===== config.mk =====
export PLATFORM = ihp-sg13g2
export DESIGN_NAME = ddr2_user_if
export DESIGN_NICKNAME = d
export VERILOG_FILES = /design/src/rtl/ddr2_pkg.sv /design/src/rtl/sync_fifo.sv /design/src/rtl/ddr2_user_if.sv
export SDC_FILE = /design/constraint.sdc
export NUM_CORES = 2
export LEC_CHECK = 0
export BUFFER_PORTS_ARGS = -buffer_cell sg13g2_buf_4
export CORE_ASPECT_RATIO = 1.2
export CORE_MARGIN = 25
export CORE_UTILIZATION = 61
export DETAILED_ROUTE_END_ITERATION = 6
export PLACE_DENSITY = 0.89
export SLEW_MARGIN = 15
export SYNTH_ARGS = -nofsm -noshare
export SYNTH_HDL_FRONTEND = slang
export SYNTH_HIERARCHICAL = 1
export SYNTH_SLANG_ARGS = --single-unit

===== constraint.sdc =====
create_clock -name clk -period 2 [get_ports clk]
set_input_delay 0.1 -clock clk [delete_from_list [all_inputs] [get_ports clk]]
set_output_delay 0.1 -clock clk [all_outputs]
set_load 0.05 [all_outputs]

===== src/rtl/ddr2_pkg.sv =====
// Shared definitions for the DDR2 user-interface write/read-back block:
// command codes, FSM states, bus widths and the read-back data pattern.
package ddr2_pkg;

  localparam int APP_DATA_W      = 128;
  localparam int APP_ADDR_W      = 31;
  localparam int APP_MASK_W      = 16;
  localparam int WORD_W          = 32;
  localparam int WORDS_PER_BEAT  = 4;
  localparam int WORDS_PER_BURST = 8;

  localparam logic [2:0] CMD_WR = 3'b000;
  localparam logic [2:0] CMD_RD = 3'b001;

  typedef enum logic [2:0] {
    IDLE,
    WR_B0,
    WR_B1,
    RD_CMD,
    RD_WAIT,
    DONE
  } state_t;

  // Read-back beat for a pattern whose lowest word is w: {w+3, w+2, w+1, w}.
  function automatic logic [APP_DATA_W-1:0] expected_beat(input logic [WORD_W-1:0] w);
    return {w + 32'd3, w + 32'd2, w + 32'd1, w};
  endfunction

endpackage


===== src/rtl/sync_fifo.sv =====
// Single-clock word FIFO: one word pushed per cycle, GROUP words popped at
// once through a parallel window (oldest word in the lowest slice).
module sync_fifo #(
  parameter int DATA_W = 32,
  parameter int DEPTH  = 64,
  parameter int GROUP  = 4
) (
  input  logic                      clk,
  input  logic                      reset,
  input  logic                      wr_en,
  input  logic [DATA_W-1:0]         din,
  input  logic                      pop,
  output logic [GROUP*DATA_W-1:0]   group_data,
  output logic                      full,
  output logic                      empty,
  output logic [$clog2(DEPTH):0]    count
);

  localparam int AW = $clog2(DEPTH);
  localparam int CW = AW + 1;

  logic [DATA_W-1:0] mem [DEPTH];
  logic [AW-1:0]     wr_ptr;
  logic [AW-1:0]     rd_ptr;
  logic              push;

  assign full  = (count == CW'(DEPTH));
  assign empty = (count == '0);
  assign push  = wr_en && !full;

  // NOTE: the storage array has no reset; pointers and count alone decide which entries are valid.
  always_ff @(posedge clk) begin
    if (push) mem[wr_ptr] <= din;
  end

  // NOTE: sequential state uses non-blocking assignments so every register samples pre-edge values.
  always_ff @(posedge clk) begin
    if (reset) begin
      wr_ptr <= '0;
      rd_ptr <= '0;
      count  <= '0;
    end else begin
      if (push) wr_ptr <= wr_ptr + AW'(1);
      if (pop)  rd_ptr <= rd_ptr + AW'(GROUP);
      count <= count + CW'(push) - (pop ? CW'(GROUP) : CW'(0));
    end
  end

  // NOTE: every combinational output gets a default first so no latch is inferred.
  always_comb begin
    group_data = '0;
    for (int g = 0; g < GROUP; g++) begin
      group_data[g*DATA_W +: DATA_W] = mem[rd_ptr + AW'(g)];
    end
  end

endmodule


===== src/rtl/ddr2_user_if.sv =====
// Writes NUM_BURSTS BL4 bursts from a word FIFO to a DDR2 controller user
// interface, then reads them back. Optional beat checker: DDR2_RD_CHK_EN.
module ddr2_user_if
  import ddr2_pkg::*;
#(
  parameter int                    NUM_BURSTS = 256,
  parameter logic [APP_ADDR_W-1:0] ADDR_BASE  = '0,
  parameter int                    FIFO_DEPTH = 64
) (
  input  logic                  clk,
  input  logic                  reset,
  input  logic                  phy_init_done,
  input  logic                  wr_en,
  input  logic [WORD_W-1:0]     din,
  input  logic                  rd_en,
  output logic [2:0]            app_af_cmd,
  output logic [APP_ADDR_W-1:0] app_af_addr,
  output logic                  app_af_wren,
  input  logic                  app_af_afull,
  output logic [APP_DATA_W-1:0] app_wdf_data,
  output logic [APP_MASK_W-1:0] app_wdf_mask_data,
  output logic                  app_wdf_wren,
  input  logic                  app_wdf_afull,
  input  logic                  rd_data_valid,
  input  logic [APP_DATA_W-1:0] rd_data_fifo_out,
  output logic                  wr_done,
  output logic                  rd_done,
  output logic                  ovf,
  output logic [15:0]           err_cnt
);

  localparam int FCW = $clog2(FIFO_DEPTH) + 1;
  localparam int BCW = $clog2(2 * NUM_BURSTS + 1);
  localparam logic [BCW-1:0] LAST_BURST  = BCW'(NUM_BURSTS - 1);
  localparam logic [BCW-1:0] TOTAL_BEATS = BCW'(2 * NUM_BURSTS);

  state_t                state;
  state_t                state_nxt;
  logic [APP_ADDR_W-1:0] addr;
  logic [BCW-1:0]        burst_cnt;
  logic [BCW-1:0]        rd_cmd_cnt;
  logic [BCW-1:0]        beat_cnt;
  logic [BCW-1:0]        beat_cnt_nxt;

  logic [FCW-1:0]        fifo_count;
  logic [APP_DATA_W-1:0] fifo_group;
  logic                  fifo_full;
  logic                  fifo_empty_unused;
  logic                  fifo_pop;

  logic group_ready;
  logic wr_b0_go;
  logic wr_b1_go;
  logic rd_go;
  logic beat_seen;
  logic last_burst;
  logic last_rd;

  sync_fifo #(
    .DATA_W (WORD_W),
    .DEPTH  (FIFO_DEPTH),
    .GROUP  (WORDS_PER_BEAT)
  ) u_fifo (
    .clk        (clk),
    .reset      (reset),
    .wr_en      (wr_en),
    .din        (din),
    .pop        (fifo_pop),
    .group_data (fifo_group),
    .full       (fifo_full),
    .empty      (fifo_empty_unused),
    .count      (fifo_count)
  );

  // A burst only starts with a full 8-word group buffered, so beat 1 never waits on data.
  assign group_ready  = (fifo_count >= FCW'(WORDS_PER_BURST));
  assign wr_b0_go     = (state == WR_B0) && group_ready && !app_af_afull && !app_wdf_afull;
  assign wr_b1_go     = (state == WR_B1) && !app_wdf_afull;
  assign rd_go        = (state == RD_CMD) && rd_en && !app_af_afull;
  assign beat_seen    = rd_data_valid && ((state == RD_CMD) || (state == RD_WAIT));
  assign beat_cnt_nxt = beat_cnt + BCW'(beat_seen);
  assign last_burst   = (burst_cnt == LAST_BURST);
  assign last_rd      = (rd_cmd_cnt == LAST_BURST);
  assign fifo_pop     = wr_b0_go || wr_b1_go;

  assign app_af_addr       = addr;
  assign app_wdf_mask_data = '0;

  always_ff @(posedge clk) begin
    if (reset) state <= IDLE;
    else       state <= state_nxt;
  end

  always_comb begin
    state_nxt = state;
    unique case (state)
      IDLE:    if (phy_init_done && group_ready) state_nxt = WR_B0;
      WR_B0:   if (wr_b0_go) state_nxt = WR_B1;
      WR_B1:   if (wr_b1_go) state_nxt = last_burst ? RD_CMD : WR_B0;
      RD_CMD:  if (rd_go && last_rd) state_nxt = RD_WAIT;
      RD_WAIT: if (beat_cnt_nxt == TOTAL_BEATS) state_nxt = DONE;
      DONE:    state_nxt = DONE;
      default: state_nxt = IDLE;
    endcase
  end

  // Strobes are qualified by this cycle's afull flags, so a stall never leaves a strobe behind.
  always_comb begin
    app_af_wren  = 1'b0;
    app_wdf_wren = 1'b0;
    app_af_cmd   = CMD_WR;
    app_wdf_data = '0;
    unique case (state)
      WR_B0: begin
        if (wr_b0_go) begin
          app_af_wren  = 1'b1;
          app_wdf_wren = 1'b1;
          app_wdf_data = fifo_group;
        end
      end
      WR_B1: begin
        if (wr_b1_go) begin
          app_wdf_wren = 1'b1;
          app_wdf_data = fifo_group;
        end
      end
      RD_CMD: begin
        app_af_cmd = CMD_RD;
        if (rd_go) app_af_wren = 1'b1;
      end
      default: ;
    endcase
  end

  always_ff @(posedge clk) begin
    if (reset) begin
      addr       <= ADDR_BASE;
      burst_cnt  <= '0;
      rd_cmd_cnt <= '0;
      beat_cnt   <= '0;
      wr_done    <= 1'b0;
      rd_done    <= 1'b0;
      ovf        <= 1'b0;
    end else begin
      if (wr_en && fifo_full) ovf <= 1'b1;
      if (wr_b1_go) begin
        burst_cnt <= burst_cnt + BCW'(1);
        if (last_burst) begin
          addr    <= ADDR_BASE;
          wr_done <= 1'b1;
        end else begin
          addr <= addr + APP_ADDR_W'(4);
        end
      end
      if (rd_go) begin
        addr       <= addr + APP_ADDR_W'(4);
        rd_cmd_cnt <= rd_cmd_cnt + BCW'(1);
      end
      if (beat_seen) beat_cnt <= beat_cnt_nxt;
      if ((state == RD_WAIT) && (beat_cnt_nxt == TOTAL_BEATS)) rd_done <= 1'b1;
    end
  end

`ifdef DDR2_RD_CHK_EN
  logic [WORD_W-1:0] exp_word;

  always_ff @(posedge clk) begin
    if (reset) begin
      exp_word <= '0;
      err_cnt  <= '0;
    end else if (beat_seen) begin
      exp_word <= exp_word + WORD_W'(WORDS_PER_BEAT);
      if ((rd_data_fifo_out != expected_beat(exp_word)) && (err_cnt != 16'hFFFF))
        err_cnt <= err_cnt + 16'd1;
    end
  end
`else
  logic unused_rd_data;

  assign err_cnt        = '0;
  assign unused_rd_data = ^rd_data_fifo_out;
`endif

endmodule

==> metrics.txt <==
die area=368000 um^2; Yosys warning count=4; max-slew violation count=0; Tightest Pin Transition=0.602 ns; final wirelength=545 mm; Boundary Pins=367; final core utilization=76.3%; total power=109 mW; Core Area=307000 um^2; Area Growth Syn to Fin=23.7%; Leak=7140 nW; Req. time, crit path=2.34 ns; worst-case reg-to-reg path depth=11; syn_area_per_cell=26.8 um^2; Crit-path slowest cell=nand2_2; Hold Crit Depth=6; CP Depth=11; TritonCTS Buffers=348; drt wl/cell=52.0 um; Chip Width=558 um; CP startpoint kind=flop; cell count after synthesis=7044; clock transition at the registers of the reported paths=0.03 ns; Fillers=8820; max-fanout violation count=1; tap cell count=0; Max Cap Viol=0; Worst-Skew Late Latency=0.47 ns; fin crit share=115%; drt first pass iters=5; CP max FO=8; pre-CTS setup slack=0.0479 ns; Reg area=105000 um^2; Worst EP arrival=2.64 ns; Setup WS post-layout=-0.294 ns; H-Tree Depth=6; worst min path class=input port to flop; Hold Fails Final Rpt=0; RSZ-0062 raised after global routing=true; nets@finish=10600; top cell family by delay on the critical path=buffers and inverters; vias=81100; DIE HEIGHT=660 um; Setup violations, final=1514; crit path time final=2.29 ns; first-pass GRT wire length=661 mm; # rows=160; initial antenna violation count=2; Critical Path Sink Type=flop; Placer Congestion=0.494; total track usage=15.6%; post-DR vias/cell=7.75; Min Hold Slack=0.149 ns; normalized max-slew margin=76.0%; Max Freq=436 MHz; largest net degree at the start of global routing=17; Worst Path Buf+Inv=6; crit-path max cell delay=0.27 ns; root buf cell=buf_16; initial core utilization=61.6%; Pwr per Cell Area=466 nW/um^2; failing checks=max-fanout violations, negative setup slack; # clock sinks=2134; placed cell count=9728; vias in the first global route=73600; outcome=finished with violations; n_diodes=0; 1st-iter DRT viols=10200; clock skew=0.0260 ns; dpl cell area=204000 um^2; Setup TNS=-151.82 ns; Max Buffers Root-to-Sink=4; Remaining Overflow, GRT=0; CTS tree=done; worst vdd ir=18.6 mV; DRC=0; Multi-input gate area=69700 um^2; share of layout cells above drive strength 1=16.7%; CP cell instances=buf_1 > nor3_2 > nand3_1 > buf_2 > buf_1 > buf_1 > nand2_2 > nor2_2 > buf_2 > buf_2 > mux2_1; worst setup path category=flop to flop; Post-DRT Antenna Nets=0; final cell count without fillers=10500; IO buf count=202; final instance area=234000 um^2; dpl hpwl=274 mm; Post-Syn Area=189000 um^2
==> what timing repair did <==
| item | CTS | global route |
|---|---|---|
| endpoints found under the hold margin | 735 | 0 |
| setup endpoints to repair | 129 | 1430 |
| setup buffers | 102 | 238 |
| pin swaps | 235 | 260 |
| resized for setup | 776 | 462 |
| hold buffers | 39 | 0 |
==> tightest hold or removal path, cell delays in order <==
cell and delay, ns:
buf_4 0.07, nand3b_1 0.10, a21oi_2 0.13, nand2_1 0.06
xor2_1 0.08, nor2_1 0.03
==> state kept, by name, summed over array words and instances (netlist names), named ones only <==
signal         flops
beat_cnt          10
u_fifo/rd_ptr      4
rd_done            1
rd_cmd_cnt        10
ovf                1
app_af_addr       29
u_fifo/mem      2048
u_fifo/count       7
burst_cnt         10
u_fifo/wr_ptr      6
state              3
wr_done            1
==> final cells by class <==
class                   count  area share, %
clock inverters             1        0.00310
multi-input cells        4040           29.8
inverters                  17         0.0473
repair buffers           1723           11.4
flip-flops and latches   2134           44.7
clock buffers             381           7.39
tie cells                2170           6.73
==> path summary, 6_finish.rpt <==
check                                     start                end  slack (ns)
worst max-delay path            u_fifo/count[3]  u_fifo/mem[7][23]       -0.29
worst min-delay path               app_af_afull     app_af_addr[9]        0.15
worst max register to register  u_fifo/count[3]  u_fifo/mem[7][23]       -0.29
worst min register to register          rd_done            rd_done        0.30
==> metal layers <==
layer,track usage (%),vias up,wire [um]
Metal5,0.0521,-,1310
Metal4,3.61,207,93900
Metal2,41.8,40400,264000
Metal3,19.6,8240,185000
Metal1,-,32300,-
==> where the power goes <==
part           switching (mW)  total (mW)  internal, mW
clock                    15.0        42.8          27.7
combinational            3.38        5.72          2.34
sequential              0.773        60.5          59.7
total                    19.2         109          89.8
==> cell usage in the layout (no fill, tap or decap), types with 21 or more instances in the layout <==
master         instances
buf_16               532
and2_2                54
nand3_1               76
a21oi_1               34
o21ai_1              322
buf_2                311
a21oi_2               47
buf_1                649
tielo                 36
buf_8                357
xnor2_1               21
nor2_2                44
dfrbpq_1            2123
xor2_1                43
a221oi_1              88
mux2_2                36
dlygate4sd3_1         39
tiehi               2134
nor2_1                83
and2_1                91
nand2_1               87
a22oi_1               52
buf_4                216
nor3_1                21
mux2_1              2045
mux4_1               427
nand4_1               27
nand2b_1             256
nor3_2                23
nand2_2               78
Power figures use the tool's default switching activity.
